[src/rtl/arb_pkg.sv]
// arb_pkg: shared state type and pointer-rotate helper for the round-robin arbiter
package arb_pkg;
  typedef enum logic {ARB_IDLE, ARB_BUSY} arb_state_t;
  localparam int ARB_MAX_N = 64;
  function automatic logic [ARB_MAX_N-1:0] rotl1(input logic [ARB_MAX_N-1:0] v, input int n);
    rotl1 = '0;
    for (int i = 0; i < ARB_MAX_N; i++)
      if (i < n) rotl1[i] = v[i == 0 ? n - 1 : i - 1];
  endfunction
endpackage

[src/rtl/rr_pick.sv]
// rr_pick: combinational rotating find-first starting at one-hot ptr
module rr_pick #(
  parameter int N = 4
) (
  input  logic [N-1:0] req,
  input  logic [N-1:0] ptr,
  output logic [N-1:0] gnt
);
  localparam int W = 2 * N;
  logic [W-1:0] dbl, first;
  // lower copy keeps only bits at/above ptr; upper copy supplies the wrap-around
  always_comb begin
    dbl   = {req, req & ~(ptr - N'(1))};
    first = dbl & (~dbl + W'(1));
    gnt   = first[N-1:0] | first[W-1:N];
  end
endmodule

[src/rtl/rr_arb_1hot.sv]
// rr_arb_1hot: round-robin one-hot arbiter with valid/ready handshake and packet lock
module rr_arb_1hot
  import arb_pkg::*;
#(
  parameter int INPUTS = 4,
  parameter bit LOCK   = 1'b1,
  localparam int IW    = $clog2(INPUTS)
) (
  input  logic              clk,
  input  logic              rst_n,
  input  logic [INPUTS-1:0] req_valid,
  input  logic [INPUTS-1:0] req_last,
  output logic [INPUTS-1:0] req_ready,
  output logic [INPUTS-1:0] gnt,
  output logic [IW-1:0]     gnt_id,
  output logic              out_valid,
  output logic              out_last,
  input  logic              out_ready
);
  arb_state_t st_q, st_d;
  logic [INPUTS-1:0] ptr_q, ptr_d, hold_q, hold_d, pick;
  logic [ARB_MAX_N-1:0] rot;
  logic xfer, done;
  rr_pick #(.N(INPUTS)) u_pick (.req(req_valid), .ptr(ptr_q), .gnt(pick));
  always_comb begin
    gnt       = (st_q == ARB_BUSY) ? hold_q : pick;
    out_valid = |(gnt & req_valid);
    out_last  = |(gnt & req_last & req_valid);
    req_ready = gnt & {INPUTS{out_ready}};
    xfer      = out_valid & out_ready;
    done      = xfer & (out_last | !LOCK);
    gnt_id    = '0;
    for (int i = 0; i < INPUTS; i++)
      if (gnt[i]) gnt_id = gnt_id | IW'(i);
  end
  // any granted beat that does not complete the packet pins the grant
  always_comb begin
    rot    = rotl1(ARB_MAX_N'(gnt), INPUTS);
    st_d   = done ? ARB_IDLE : ((|gnt) ? ARB_BUSY : st_q);
    hold_d = (!done && st_q == ARB_IDLE && |gnt) ? gnt : hold_q;
    ptr_d  = done ? rot[INPUTS-1:0] : ptr_q;
  end
  always_ff @(posedge clk or negedge rst_n) begin
    if (!rst_n) begin
      st_q   <= ARB_IDLE;
      ptr_q  <= INPUTS'(1);
      hold_q <= '0;
    end else begin
      st_q   <= st_d;
      ptr_q  <= ptr_d;
      hold_q <= hold_d;
    end
  end
`ifndef SYNTHESIS
  a_onehot: assert property (@(posedge clk) disable iff (!rst_n) $onehot0(gnt));
  a_stable: assert property (@(posedge clk) disable iff (!rst_n) (out_valid && !out_ready) |=> $stable(gnt));
  a_ready:  assert property (@(posedge clk) disable iff (!rst_n) (req_ready & ~gnt) == '0);
`endif
endmodule

[config.mk]
export PLATFORM = ihp-sg13g2
export DESIGN_NAME = rr_arb_1hot
export DESIGN_NICKNAME = d
export VERILOG_FILES = /design/src/rtl/arb_pkg.sv /design/src/rtl/rr_pick.sv /design/src/rtl/rr_arb_1hot.sv
export SDC_FILE = /design/constraint.sdc
export NUM_CORES = 1
export LEC_CHECK = 0
export ABC_AREA = 1
export BUFFER_PORTS_ARGS = -buffer_cell sg13g2_buf_2
export CAP_MARGIN = 20
export CORE_AREA = 18 18 81 84
export DETAILED_ROUTE_END_ITERATION = 8
export DIE_AREA = 0 0 99 102
export GPL_TIMING_DRIVEN = 0
export HOLD_SLACK_MARGIN = 0.03
export PLACE_DENSITY_LB_ADDON = 0.25
export SETUP_SLACK_MARGIN = 0.3
export SLEW_MARGIN = 15
export SYNTH_ARGS = -nofsm -noshare
export SYNTH_HDL_FRONTEND = slang
export SYNTH_SLANG_ARGS = --single-unit
export TNS_END_PERCENT = 30
[constraint.sdc]
create_clock -name clk -period 1.8 [get_ports clk]
set_input_delay 0 -clock clk [delete_from_list [all_inputs] [get_ports clk]]
set_output_delay 0 -clock clk [all_outputs]
set_load 0.02 [all_outputs]
[ihp-sg13g2_excerpts/config.mk]
# Excerpt of ihp-sg13g2/config.mk
# A value set with ?= is a default, which the design's own settings replace.
export DONT_USE_CELLS += \
sg13g2_lgcp_1 \
sg13g2_sighold \
sg13g2_slgcp_1 \
sg13g2_dfrbp_2
export IO_PLACER_V ?= Metal2
export IO_PLACER_H ?= Metal3
export CORE_MARGIN ?= 17.5
export PLACE_DENSITY ?= 0.65
export MIN_ROUTING_LAYER    ?= Metal2
export MAX_ROUTING_LAYER    ?= Metal5
[ihp-sg13g2_excerpts/tech.lef]
# Excerpt of ihp-sg13g2/lef/sg13g2_tech.lef
LAYER Metal2
  TYPE ROUTING ;
  DIRECTION VERTICAL ;
  PITCH 0.48 ;
  WIDTH 0.20 ;
END Metal2
LAYER Metal3
  TYPE ROUTING ;
  DIRECTION HORIZONTAL ;
  PITCH 0.42 ;
  WIDTH 0.20 ;
END Metal3
LAYER Metal4
  TYPE ROUTING ;
  DIRECTION VERTICAL ;
  PITCH 0.48 ;
  WIDTH 0.20 ;
END Metal4
LAYER Metal5
  TYPE ROUTING ;
  DIRECTION HORIZONTAL ;
  PITCH 0.42 ;
  WIDTH 0.20 ;
END Metal5
# Excerpt of ihp-sg13g2/lef/sg13g2_stdcell.lef
SITE CoreSite
  CLASS CORE ;
  SIZE 0.48 BY 3.78 ;
END CoreSite
[ihp-sg13g2_excerpts/setRC.tcl]
# Excerpt of ihp-sg13g2/setRC.tcl
# Resistance in kohm and capacitance in pF, per um of wire. Final timing uses extracted values instead.
set_layer_rc -layer Metal2 -resistance 2.53519E-03 -capacitance 1.69121E-04
set_layer_rc -layer Metal3 -resistance 1.54329E-03 -capacitance 1.82832E-04
set_layer_rc -layer Metal4 -resistance 6.31424E-04 -capacitance 1.66454E-04
set_layer_rc -layer Metal5 -resistance 6.84051E-04 -capacitance 8.57431E-05
set_wire_rc -signal -resistance 2.07259E-03 -capacitance 1.73072E-04
set_wire_rc -clock -resistance 2.48603E-03 -capacitance 1.44812E-04
[ihp-sg13g2_excerpts/cells.lib]
/* Excerpt of the cell library that the flow read, with its values unchanged. It holds, for a
   selection of cell families, the type with the most total area after synthesis (run 1). Some cells
   of the worst setup path after layout (run 1) are included. Some of that path's arcs have their
   delay table, with only the index points near the path's slews and loads. The other tables are
   samples, cut to their first index points. Everything else is left out. */
/* ihp-sg13g2/lib/sg13g2_stdcell_typ_1p20V_25C.lib */
library (sg13g2_stdcell_typ_1p20V_25C) {
  delay_model : table_lookup;
  capacitive_load_unit (1,pf);
  leakage_power_unit : "1pW";
  time_unit : "1ns";
  voltage_unit : "1V";
  input_threshold_pct_fall : 50;
  input_threshold_pct_rise : 50;
  nom_temperature : 25;
  nom_voltage : 1.2;
  output_threshold_pct_fall : 50;
  output_threshold_pct_rise : 50;
  slew_lower_threshold_pct_fall : 20;
  slew_lower_threshold_pct_rise : 20;
  slew_upper_threshold_pct_fall : 80;
  slew_upper_threshold_pct_rise : 80;
  operating_conditions (sg13g2_stdcell_typ_1p20V_25C) {
    process : 1;
    temperature : 25;
    voltage : 1.2;
  }
  lu_table_template (TIMING_DELAY_7x7ds1) {
    variable_1 : input_net_transition;
    variable_2 : total_output_net_capacitance;
  }
  power_lut_template (passive_POWER_7x1ds1) {
    variable_1 : input_transition_time;
  }
  cell (sg13g2_buf_8) {
    area : 23.5872;
    pin (X) {
      direction : "output";
      function : "A";
      timing () {
        related_pin : "A";
        timing_sense : positive_unate;
        timing_type : combinational;
        cell_fall (TIMING_DELAY_7x7ds1) {
          index_1 ("0.0186, 0.0966");
          index_2 ("0.001, 0.1872");
          values ( \
            "0.0630408, 0.128584", \
            "0.100198, 0.166951" \
          );
        }
      }
    }
    pin (A) {
      direction : "input";
      capacitance : 0.00856578;
      rise_capacitance : 0.00870885;
      fall_capacitance : 0.00842272;
    }
  }
  cell (sg13g2_dfrbpq_1) {
    area : 48.9888;
    cell_leakage_power : 510.516;
    pin (Q) {
      direction : "output";
      function : "IQ";
    }
    pin (CLK) {
      direction : "input";
      capacitance : 0.00276968;
      rise_capacitance : 0.00296935;
      fall_capacitance : 0.00253673;
      internal_power () {
        rise_power (passive_POWER_7x1ds1) {
          index_1 ("0.0186, 0.0966");
          values ( \
            "0.0110468, 0.0106605" \
          );
        }
      }
    }
    pin (D) {
      direction : "input";
      capacitance : 0.00141962;
      rise_capacitance : 0.00140953;
      fall_capacitance : 0.00142972;
    }
    pin (RESET_B) {
      direction : "input";
      capacitance : 0.00508666;
      rise_capacitance : 0.00509659;
      fall_capacitance : 0.00507838;
    }
    ff (IQ,IQN) {
      clear : "RESET_B'";
      clocked_on : "CLK";
      next_state : "D";
    }
  }
  cell (sg13g2_inv_1) {
    area : 5.4432;
    cell_leakage_power : 63.0032;
    pin (Y) {
      direction : "output";
      function : "!(A)";
    }
    pin (A) {
      direction : "input";
      capacitance : 0.00286745;
      rise_capacitance : 0.0029192;
      fall_capacitance : 0.00281571;
    }
  }
  cell (sg13g2_inv_4) {
    area : 10.8864;
    pin (Y) {
      direction : "output";
      function : "!(A)";
      timing () {
        related_pin : "A";
        timing_sense : negative_unate;
        timing_type : combinational;
        cell_fall (TIMING_DELAY_7x7ds1) {
          index_1 ("0.0186, 0.0966");
          index_2 ("0.001, 0.0936, 0.156");
          values ( \
            "0.0162646, 0.0721143, 0.106943", \
            "0.0319803, 0.117677, 0.155566" \
          );
        }
      }
    }
    pin (A) {
      direction : "input";
      capacitance : 0.0112211;
      rise_capacitance : 0.0114223;
      fall_capacitance : 0.0110198;
    }
  }
  cell (sg13g2_nand2_1) {
    area : 7.2576;
    cell_leakage_power : 81.2456;
    pin (Y) {
      direction : "output";
      function : "!(A*B)";
    }
    pin (A) {
      direction : "input";
      capacitance : 0.00288593;
      rise_capacitance : 0.00292764;
      fall_capacitance : 0.00284422;
    }
    pin (B) {
      direction : "input";
      capacitance : 0.00297812;
      rise_capacitance : 0.00309603;
      fall_capacitance : 0.0028602;
    }
  }
  cell (sg13g2_nand2_2) {
    area : 10.8864;
    pin (Y) {
      direction : "output";
      function : "!(A*B)";
      timing () {
        related_pin : "B";
        timing_sense : negative_unate;
        timing_type : combinational;
        cell_rise (TIMING_DELAY_7x7ds1) {
          index_1 ("0.0186, 0.0966, 0.174");
          index_2 ("0.001, 0.0468");
          values ( \
            "0.0246127, 0.0903247", \
            "0.0487727, 0.133504", \
            "0.0611994, 0.168046" \
          );
        }
      }
    }
    pin (A) {
      direction : "input";
      capacitance : 0.00559162;
      rise_capacitance : 0.00568422;
      fall_capacitance : 0.00549903;
    }
    pin (B) {
      direction : "input";
      capacitance : 0.00571313;
      rise_capacitance : 0.00595231;
      fall_capacitance : 0.00547395;
    }
  }
  cell (sg13g2_nor2_1) {
    area : 7.2576;
    cell_leakage_power : 82.9235;
    pin (Y) {
      direction : "output";
      function : "!(A+B)";
      timing () {
        related_pin : "B";
        timing_sense : negative_unate;
        timing_type : combinational;
        cell_rise (TIMING_DELAY_7x7ds1) {
          index_1 ("0.0186, 0.0966");
          index_2 ("0.001, 0.0234");
          values ( \
            "0.0354437, 0.167884", \
            "0.0583183, 0.203188" \
          );
        }
      }
    }
    pin (A) {
      direction : "input";
      capacitance : 0.00304068;
      rise_capacitance : 0.00301218;
      fall_capacitance : 0.00306918;
    }
    pin (B) {
      direction : "input";
      capacitance : 0.00291906;
      rise_capacitance : 0.00299277;
      fall_capacitance : 0.00284534;
    }
  }
  cell (sg13g2_o21ai_1) {
    area : 9.072;
    cell_leakage_power : 126.64;
    pin (Y) {
      direction : "output";
      function : "!((A1+A2)*B1)";
      timing () {
        related_pin : "A1";
        timing_sense : negative_unate;
        timing_type : combinational;
        cell_rise (TIMING_DELAY_7x7ds1) {
          index_1 ("0.0186, 0.0966, 0.174");
          index_2 ("0.001, 0.0234");
          values ( \
            "0.0668415, 0.223627", \
            "0.0953483, 0.256032", \
            "0.113884, 0.283765" \
          );
        }
      }
    }
    pin (A1) {
      direction : "input";
      capacitance : 0.00337155;
      rise_capacitance : 0.00346418;
      fall_capacitance : 0.00327892;
    }
    pin (A2) {
      direction : "input";
      capacitance : 0.0033406;
      rise_capacitance : 0.00352754;
      fall_capacitance : 0.00315366;
    }
    pin (B1) {
      direction : "input";
      capacitance : 0.00320963;
      rise_capacitance : 0.00329962;
      fall_capacitance : 0.00311964;
    }
  }
}
Use of the excerpt's cells after synthesis (run 1)
{ "synth_cells_by_type": {"columns": ["lib_cell", "count", "area_um2"], "rows": [
  ["dfrbpq_1", 9, 440.9],
  ["nand2_1", 30, 217.7],
  ["nor2_1", 12, 87.1],
  ["nand2_2", 7, 76.2],
  ["inv_1", 13, 70.8],
  ["o21ai_1", 4, 36.3],
  ["buf_8", 1, 23.6],
  ["inv_4", 1, 10.9],
  ["other types (10)", 36, 353.8],
  ["total", 113, 1317.3]
]} }

Slew, load and delay along the final worst setup path (run 1)
Loads are pin plus wire capacitance. Wire resistance can move a delay away from a plain table lookup.
{ "layout_path_start": {"path_kind": "register to register", "launch_clk_at_ns": 0.1609} }
{ "layout_arcs": {"columns": ["lib_cell", "arc", "edges", "input_wire_delay_ns", "input_transition_ns", "fanout", "load_cap_pF", "cell_delay_ns", "t_out_ns"], "rows": [
  ["dfrbpq_2", "CLK->Q", "rise->rise", 0.0000, 0.0541, 4, 0.0215, 0.2166, 0.3774],
  ["inv_4", "A->Y", "rise->fall", 0.0003, 0.0557, 2, 0.0105, 0.0309, 0.4086],
  ["nor2_2", "A->Y", "fall->rise", 0.0001, 0.0200, 3, 0.0158, 0.0839, 0.4926],
  ["nand2_2", "A->Y", "rise->fall", 0.0001, 0.0866, 3, 0.0103, 0.0699, 0.5626],
  ["nor2b_2", "B_N->Y", "fall->fall", 0.0001, 0.0521, 3, 0.0147, 0.1038, 0.6666],
  ["nor2_1", "B->Y", "fall->rise", 0.0001, 0.0396, 1, 0.0040, 0.0600, 0.7267],
  ["nand3_1", "A->Y", "rise->fall", 0.0000, 0.0540, 1, 0.0055, 0.0841, 0.8109],
  ["nand2_1", "A->Y", "fall->rise", 0.0001, 0.0727, 2, 0.0078, 0.0614, 0.8723],
  ["nand3_1", "A->Y", "rise->fall", 0.0000, 0.0499, 2, 0.0091, 0.1053, 0.9777],
  ["nor2b_1", "A->Y", "fall->rise", 0.0001, 0.0990, 1, 0.0038, 0.0771, 1.0548],
  ["nor2_1", "A->Y", "rise->fall", 0.0000, 0.0640, 1, 0.0066, 0.0564, 1.1113],
  ["nand2_2", "B->Y", "fall->rise", 0.0000, 0.0384, 2, 0.0162, 0.0541, 1.1654],
  ["nand2_2", "A->Y", "rise->fall", 0.0002, 0.0475, 2, 0.0130, 0.0638, 1.2294],
  ["buf_8", "A->X", "fall->fall", 0.0001, 0.0531, 3, 0.0291, 0.0893, 1.3187],
  ["buf_16", "A->X", "fall->fall", 0.0006, 0.0269, 8, 0.0334, 0.0727, 1.3921],
  ["o21ai_1", "A1->Y", "fall->rise", 0.0003, 0.0223, 1, 0.0022, 0.0766, 1.4690]
]} }
{ "layout_path_end": {"arrival_ns": 1.4691, "required_time_ns": 1.8385, "slack_ns": 0.3694} }

==> summary.md, run 1 <==
| Metric | Value |
|---|---|
| IO Pins | `23` |
| Worst Tran Pin Value | `between 0.2 and 0.25 ns` |
| Post-layout min period | `1.43 ns` |
| Post-route ant nets | `0` |
| Status | `finished clean` |
| Seq pwr share | `a little under three quarters` |
| Switching Power | `around 0.06 mW` |
| Fin cells | `between 150 and 200` |
| Clock power share | `21.7%` |
| TritonCTS clock tree | `built` |
| Setup ws final | `around 0.37 ns` |
| Filler cells | `approximately 280` |
| CTS Buf Count | `3` |
| Synth top area share | `approximately a third` |
| Clk slew on worst S/H paths | `approximately 0.060 ns` |
| Nets@finish | `about 160` |
| Metal3 wire len | `between 1000 and 1500 um` |
| Metal4 WL | `42 um` |
| Initial antenna violation count | `0` |
| Worst hold margin | `roughly 0.14 ns` |
| Top post-synthesis cells by count | `30 x nand2_1, 13 x inv_1, 12 x nand3_1, 12 x nor2_1, 9 x dfrbpq_1` |
| Final period util | `79.5%` |
| Post-Place Cells | `roughly 140` |
| Main area contributors after synthesis | `dfrbpq_1 33%, nand2_1 17%, nand3_1 8.3%, nor2_1 6.6%, nand2_2 5.8%` |
| Simple-gate area share of the yosys netlist | `54.4%` |
| Total GRT Usage | `under 10%` |
| Slew Limit Fails | `0` |
| Root buf cell | `buf_2` |
| Fraction of layout cells with a size suffix above 1 | `32.5%` |
| Sequential element share of the synthesized area | `between 30% and 40%` |
| Data required, critical path | `about 1.8 ns` |
| Syn_area_per_cell | `around 12 um^2` |
| Kind of critical path | `reg -> reg` |
| # setup viols final | `0` |
| Pint | `about 0.31 mW` |
| FMAX | `between 0.6 and 0.7 GHz` |
| Metal2 Routed Length | `1470 um` |
| Instance area at placement | `about 1500 um^2` |
| Row count | `17` |
| CP Launch Type | `flop` |
| Largest family of logic cells by synthesized area | `simple AND/OR/NAND/NOR gates` |
| RSZ-0062 raised after global routing | `true` |
| Min-delay src | `out_ready` |
| Global placer's final weighted congestion | `approximately 0.52` |
| Max Clock Skew | `between 0.002 and 0.003 ns` |
| Final Cell Area | `roughly 1700 um^2` |
| Via count | `between 700 and 800` |
| Critical path endpoint category | `flop` |
| VDD IR max | `2250 uV` |
| Power Density | `219 nW/um^2` |
| Drt total wl | `2850 um` |
| Net Count, Synth | `between 100 and 150` |
| Hpwl dp | `2380 um` |
| Clock buffer depth | `2` |
| Comb pwr share | `approximately 7%` |
| Yosys warns | `1` |
| Top Metal Used | `Metal4` |
| R2R Path Start | `ptr_q[0]` |
| Area growth syn-to-layout | `29.2%` |
| Initial DRC count | `28` |
| Drt pass-1 iters | `3` |
| DRC | `0` |
| Switching share of power | `between 10% and 20%` |
| Die Wd | `roughly 100 um` |
| Worst-path fanout max | `8` |
| Skew-Pair Late Insertion Delay | `between 0.15 and 0.2 ns` |
| Core area | `around 4000 um^2` |
| Max Cap Viol | `0` |
| Tap cell count | `0` |
| DR vias/cell | `5.22` |
| Hold Vio Cnt, Final | `0` |
| Leak | `approximately 150 nW` |
| Die height | `102 um` |
| Multiplexer area fraction after synthesis | `0%` |
| Critical path launch point | `ptr_q[0]` |
| Top FF cell, synth | `dfrbpq_1` |
| Vias in the first global route | `~800` |
| Dpl ws | `between 0.2 and 0.25 ns` |
| Max-fanout violation count | `0` |
| Register bit total from synthesis | `9` |
| Hold Path Class | `in -> reg` |
| H-tree Lvls | `1` |
| Syn Inst Count | `113` |
| First-pass GRT wire length | `roughly 4700 um` |
| Post-Synthesis Cell Area | `approximately 1300 um^2` |
| Avg WL per Cell | `approximately 19 um` |
| Diodes inserted | `0` |
| Setup_tns | `0 ns` |
| Num Clock Sinks | `9` |
| Largest net degree at the start of global routing | `9` |
| Area leader, netlist | `dfrbpq_1` |
| Cell variety after synth | `18` |
| Compound-Gate Fraction of Synth Area | `just over 4%` |
| Number of port buffers | `22` |
| Most frequent cell after synthesis | `nand2_1` |
| Critical Path AT | `~1.5 ns` |
| Rel. slew slack | `about nine tenths` |
| Starting Density | `32.9%` |
| Grt total ovfl | `0` |
| Die ar. | `between 10,000 and 15,000 um^2` |
| XOR/XNOR Fraction of Synth Area | `0%` |
==> cell usage in the layout, fill, tap and decap left out, types with 4 or more instances in the layout <==
master and n:
nor2b_1 4, nand2_1 28, nand2b_1 4, nor2b_2 4
dfrbpq_1 8, buf_1 9, nand2_2 9, nor2_2 5
o21ai_1 4, inv_1 14, nand3_1 12, nor2_1 11
buf_2 26
==> routing by layer <==
layer   GRT usage [%]  vias up
Metal3           6.87        9
Metal2           9.97      347
Metal5              0        -
Metal1              -      432
Metal4          0.141        0
==> flip-flops by register name, indices dropped and copies added (netlist names) <==
name / flops
hold_q: 4
ptr_q: 4
st_q: 1
==> cells by family (layout without fill, tap and decap cells) <==
| logic type | after synthesis | in the layout |
|---|---|---|
| DFF | 9 | 9 |
| and+or+nand+nor | 83 | 83 |
| buffers and inverters | 15 | 53 |
| AOI/OAI and AO/OA | 6 | 6 |
==> power by group through the flow <==
stage / sequential, mW / clock [mW] / combinational [mW]
3_3_place_gp: 0.270 / 0 / 0.0240
2_1_floorplan: 0.270 / 0 / 0.0102
3_5_place_dp: 0.270 / 0 / 0.0248
6_report: 0.265 / 0.0809 / 0.0268
5_1_grt: 0.265 / 0.0909 / 0.0301
4_1_cts: 0.265 / 0.0804 / 0.0262
==> layout make-up <==
type | instances | area [um^2] | area share, %
Timing Repair Buffer | 34 | 336 | 19.7
Sequential cell | 9 | 443 | 26.0
Multi-Input combinational cell | 89 | 786 | 46.2
Clock inverter | 1 | 5.44 | 0.320
Inverter | 14 | 81.6 | 4.80
Buffer | 1 | 23.6 | 1.39
Clock buffer | 3 | 27.2 | 1.60
==> what timing repair did <==
item / CTS / global route
hold buffers: 1 / 0
endpoints found under the setup margin: 4 / 8
pin swaps: 0 / 5
setup buffers: 2 / 7
resized for setup: 2 / 8
endpoints found under the hold margin: 1 / 0
==> metrics by stage <==
stage	utilization, %	power [mW]
final	42.4	0.373
after floorplan	-	0.280
after global routing	42.4	0.386
after global placement	37.8	0.294
after CTS	39.9	0.372
after detailed placement	38.2	0.294
==> worst paths after layout <==
path                              to  slack (ns)  cells past startpoint
max                         ptr_q[2]        0.37                     15
min                             st_q        0.14                      4
max reg2reg                 ptr_q[2]        0.37                     15
min reg2reg                hold_q[2]        0.30                      2
max in group asynchronous   ptr_q[2]        1.16                      3
min in group asynchronous  hold_q[3]        0.36                      2
==> critical path: stages (launching register included) <==
cell      delay [ns]
dfrbpq_2        0.22
inv_4           0.03
nor2_2          0.08
nand2_2         0.07
nor2b_2         0.10
nor2_1          0.06
nand3_1         0.08
nand2_1         0.06
nand3_1         0.11
nor2b_1         0.08
nor2_1          0.06
nand2_2         0.05
nand2_2         0.06
buf_8           0.09
buf_16          0.07
o21ai_1         0.08
Power figures use the tool's default switching activity.
==> inputs of run 2 (changes only) <==
ABC_AREA = 0   (was 1)
clock period = 1.3 ns   (was 1.8 ns; I/O delays follow)
==> run 2 against run 1 <==
Net effect: the run now ends with setup timing unresolved; clock skew increased by 0.0027 ns; synthesized cell count is 7.1% higher; worst hold slack gained 0.098 ns; via count is 31% higher; non-clock buffer count is 19 higher; area after synthesis up 14%; critical path type unchanged; critical endpoint is now ptr_q[0].
==> summary.md, run 2 <==
| Metric | Value |
|---|---|
| Status | `finished, violations left` |
| Violated checks | `setup timing` |
| First-pass GRT wire length | `between 6000 and 7000 um` |
| Hold Path Class | `in -> out` |
| Net Count, Synth | `about 130` |
| Setup ws final | `-0.245 ns` |
| Worst-path fanout max | `8` |
| Syn_area_per_cell | `between 10 and 15 um^2` |
| Initial antenna violation count | `0` |
| Drt pass-1 iters | `4` |
| Kind of critical path | `reg -> reg` |
| Cell with the largest stage delay on the worst path | `dfrbpq_2` |
| Top flop regs | `hold_q (4), ptr_q (4), st_q (1)` |
| Synth top area share | `between 20 and 30%` |
| Worst Tran Pin Value | `roughly 0.22 ns` |
| Register bit total from synthesis | `9` |
| Dpl ws | `-0.445 ns` |
| Row count | `17` |
| Num Clock Sinks | `9` |
| Sequential element share of the synthesized area | `approximately 30%` |
| FMAX | `between 0.6 and 0.7 GHz` |
| Cell variety after synth | `30` |
| Top delay family on crit path | `simple AND/OR/NAND/NOR gates` |
| Via count | `between 1,000 and 1,500` |
| DRC | `0` |
| Critical path endpoint category | `flop` |
| Core area | `between 4000 and 5000 um^2` |
| Slew Limit Fails | `0` |
| Max-fanout violation count | `0` |
| VDD IR max | `between 9000 and 10,000 uV` |
| Die Wd | `99 um` |
| Post-Synthesis Cell Area | `between 1500 and 2000 um^2` |
| Yosys warns | `1` |
| Post-route ant nets | `0` |
| Tap cell count | `0` |
| Area leader, netlist | `dfrbpq_1` |
| Critical Path AT | `1.57 ns` |
| CTS Buf Count | `3` |
| Vias in the first global route | `1,030` |
| Data required, critical path | `about 1.3 ns` |
| Setup_tns | `-2.54 ns` |
| Number of port buffers | `22` |
| CP Launch Type | `flop` |
| Tot Pwr | `2.41 mW` |
| Max Cap Viol | `0` |
| Most frequent cells in the layout | `28 x buf_2, 16 x buf_1, 14 x o21ai_1` |
| TritonCTS clock tree | `built` |
| Initial DRC count | `between 50 and 60` |
| Die height | `102 um` |
| Top post-synthesis cells by count | `14 x o21ai_1, 11 x nor2_1, 10 x inv_1` |
| Fraction of layout cells with a size suffix above 1 | `33.5%` |
| IO Pins | `23` |
| Total GRT Usage | `under 10%` |
| Skew-Pair Late Insertion Delay | `around 0.16 ns` |
| WP buf/inv | `4` |
| DR vias/cell | `between 5 and 6` |
| Diodes inserted | `0` |
| Hold Vio Cnt, Final | `0` |
| Syn Inst Count | `between 100 and 150` |
| Rel. slew slack | `approximately nine tenths` |
| RSZ-0062 raised after global routing | `true` |
| Global placer's final weighted congestion | `approximately 0.55` |
| Final period util | `119%` |
| Worst hold margin | `0.238 ns` |
| Area growth syn-to-layout | `44.4%` |
| Most common cell after layout, fill and taps aside | `buf_2` |
| Post-layout min period | `approximately 1.5 ns` |
| Top FF cell, synth | `dfrbpq_1` |
| Starting Density | `37.5%` |
| Power Density | `1110 nW/um^2` |
| Nets@finish | `around 190` |
| Most frequent cell after synthesis | `o21ai_1` |
| Root buf cell | `buf_2` |
| Hpwl dp | `about 2700 um` |
| # setup viols final | `15` |
| Crit-path cells | `nor2b_2, and4_2, buf_8, nor4_2, o21ai_1, nand3_1, o21ai_1, buf_2, buf_8, buf_1, nand2_2, o21ai_1` |
| Max Clock Skew | `~0.0053 ns` |
| Leak | `roughly 130 nW` |
| H-tree Lvls | `1` |
| Grt total ovfl | `0` |
| Clk slew on worst S/H paths | `approximately 0.05 ns` |
| Avg WL per Cell | `~21 um` |
| Drt total wl | `about 3700 um` |
| Most used cell along the critical path | `o21ai_1` |
| Main area contributors after synthesis | `dfrbpq_1 29%, o21ai_1 8.4%, and2_1 5.4%, nor2_1 5.3%, nand2_1 4.3%` |
| Largest net degree at the start of global routing | `9` |
| Worst stage delay on the critical path | `0.20 ns` |
| Clock buffer depth | `2` |
| Die ar. | `10,100 um^2` |
## run 2: cell types whose count changed after synthesis, moves of 4 or more
cell | before | now
nand2_1 | 30 | 9
o21ai_1 | 4 | 14
and2_1 | 2 | 9
nand2_2 | 7 | 0
nand3_1 | 12 | 5
a21oi_1 | 2 | 6
a22oi_1 | 0 | 4
buf_1 | 0 | 4
or2_1 | 0 | 4
or3_1 | 0 | 4
## run 2: worst paths after layout
path | startpoint | to | slack, ns | cells past startpoint
worst max-delay path | ptr_q[0] | ptr_q[0] | -0.24 | 12
worst min-delay path | out_ready | req_ready[3] | 0.24 | 3
max in group asynchronous | rst_n | ptr_q[3] | 0.65 | 3
min in group asynchronous | rst_n | st_q | 0.37 | 2
worst min register to register | hold_q[3] | hold_q[3] | 0.32 | 2
worst max register to register | ptr_q[0] | ptr_q[0] | -0.24 | 12
## run 2: timing repair
item / CTS / global route
setup buffers: 13 / 5
endpoints found under the setup margin: 21 / 21
endpoints found under the hold margin: 1 / 0
pin swaps: 15 / 14
resized for setup: 29 / 9
hold buffers: 1 / 0
## run 2: metrics by stage
stage	std cells	instance area (um^2)	utilization (%)
5_1_grt	173	2170	54.2
2_1_floorplan	121	1520	-
4_1_cts	168	2100	52.4
6_report	173	2170	54.2
3_5_place_dp	150	1770	44.2
3_3_place_gp	143	1720	42.9
## run 2: power breakdown
group	total, mW	internal, mW	switching (mW)
combinational	1.66	0.856	0.808
clock	0.105	0.0480	0.0565
sequential	0.636	0.571	0.0654
total	2.41	1.48	0.930
## run 2: area by class of cell
class	count	area [um^2]
clock buffers	3	27.2
repair buffers	48	533
plain buffers	6	103
flip-flops and latches	9	448
fillers	244	1840
multi-input cells	96	992
clock inverters	1	5.44
inverters	10	61.7
## run 2: cell families (layout without fill, tap and decap cells)
group           count (synthesis)  after routing  synth area share (%)
buf+inv                        16             68                  7.12
mux                             3              3                  3.62
simple gates                   63             63                  39.3
flops                           9              9                  29.3
compound gates                 28             28                  18.7
xor+xnor                        2              2                  1.93
## run 2: per-layer routing
metal	up-vias	track usage [%]	wire (um)
Metal5	-	0	0
Metal4	0	0.282	278
Metal3	44	8.96	1650
Metal2	465	12.3	1760
Metal1	526	-	-
## run 2: worst register-to-register path, stage delays in order (launching register included)
cell	delay, ns
dfrbpq_2	0.20
nor2b_2	0.13
and4_2	0.19
buf_8	0.08
nor4_2	0.03
o21ai_1	0.13
nand3_1	0.15
o21ai_1	0.15
buf_2	0.12
buf_8	0.08
buf_1	0.07
nand2_2	0.04
o21ai_1	0.03
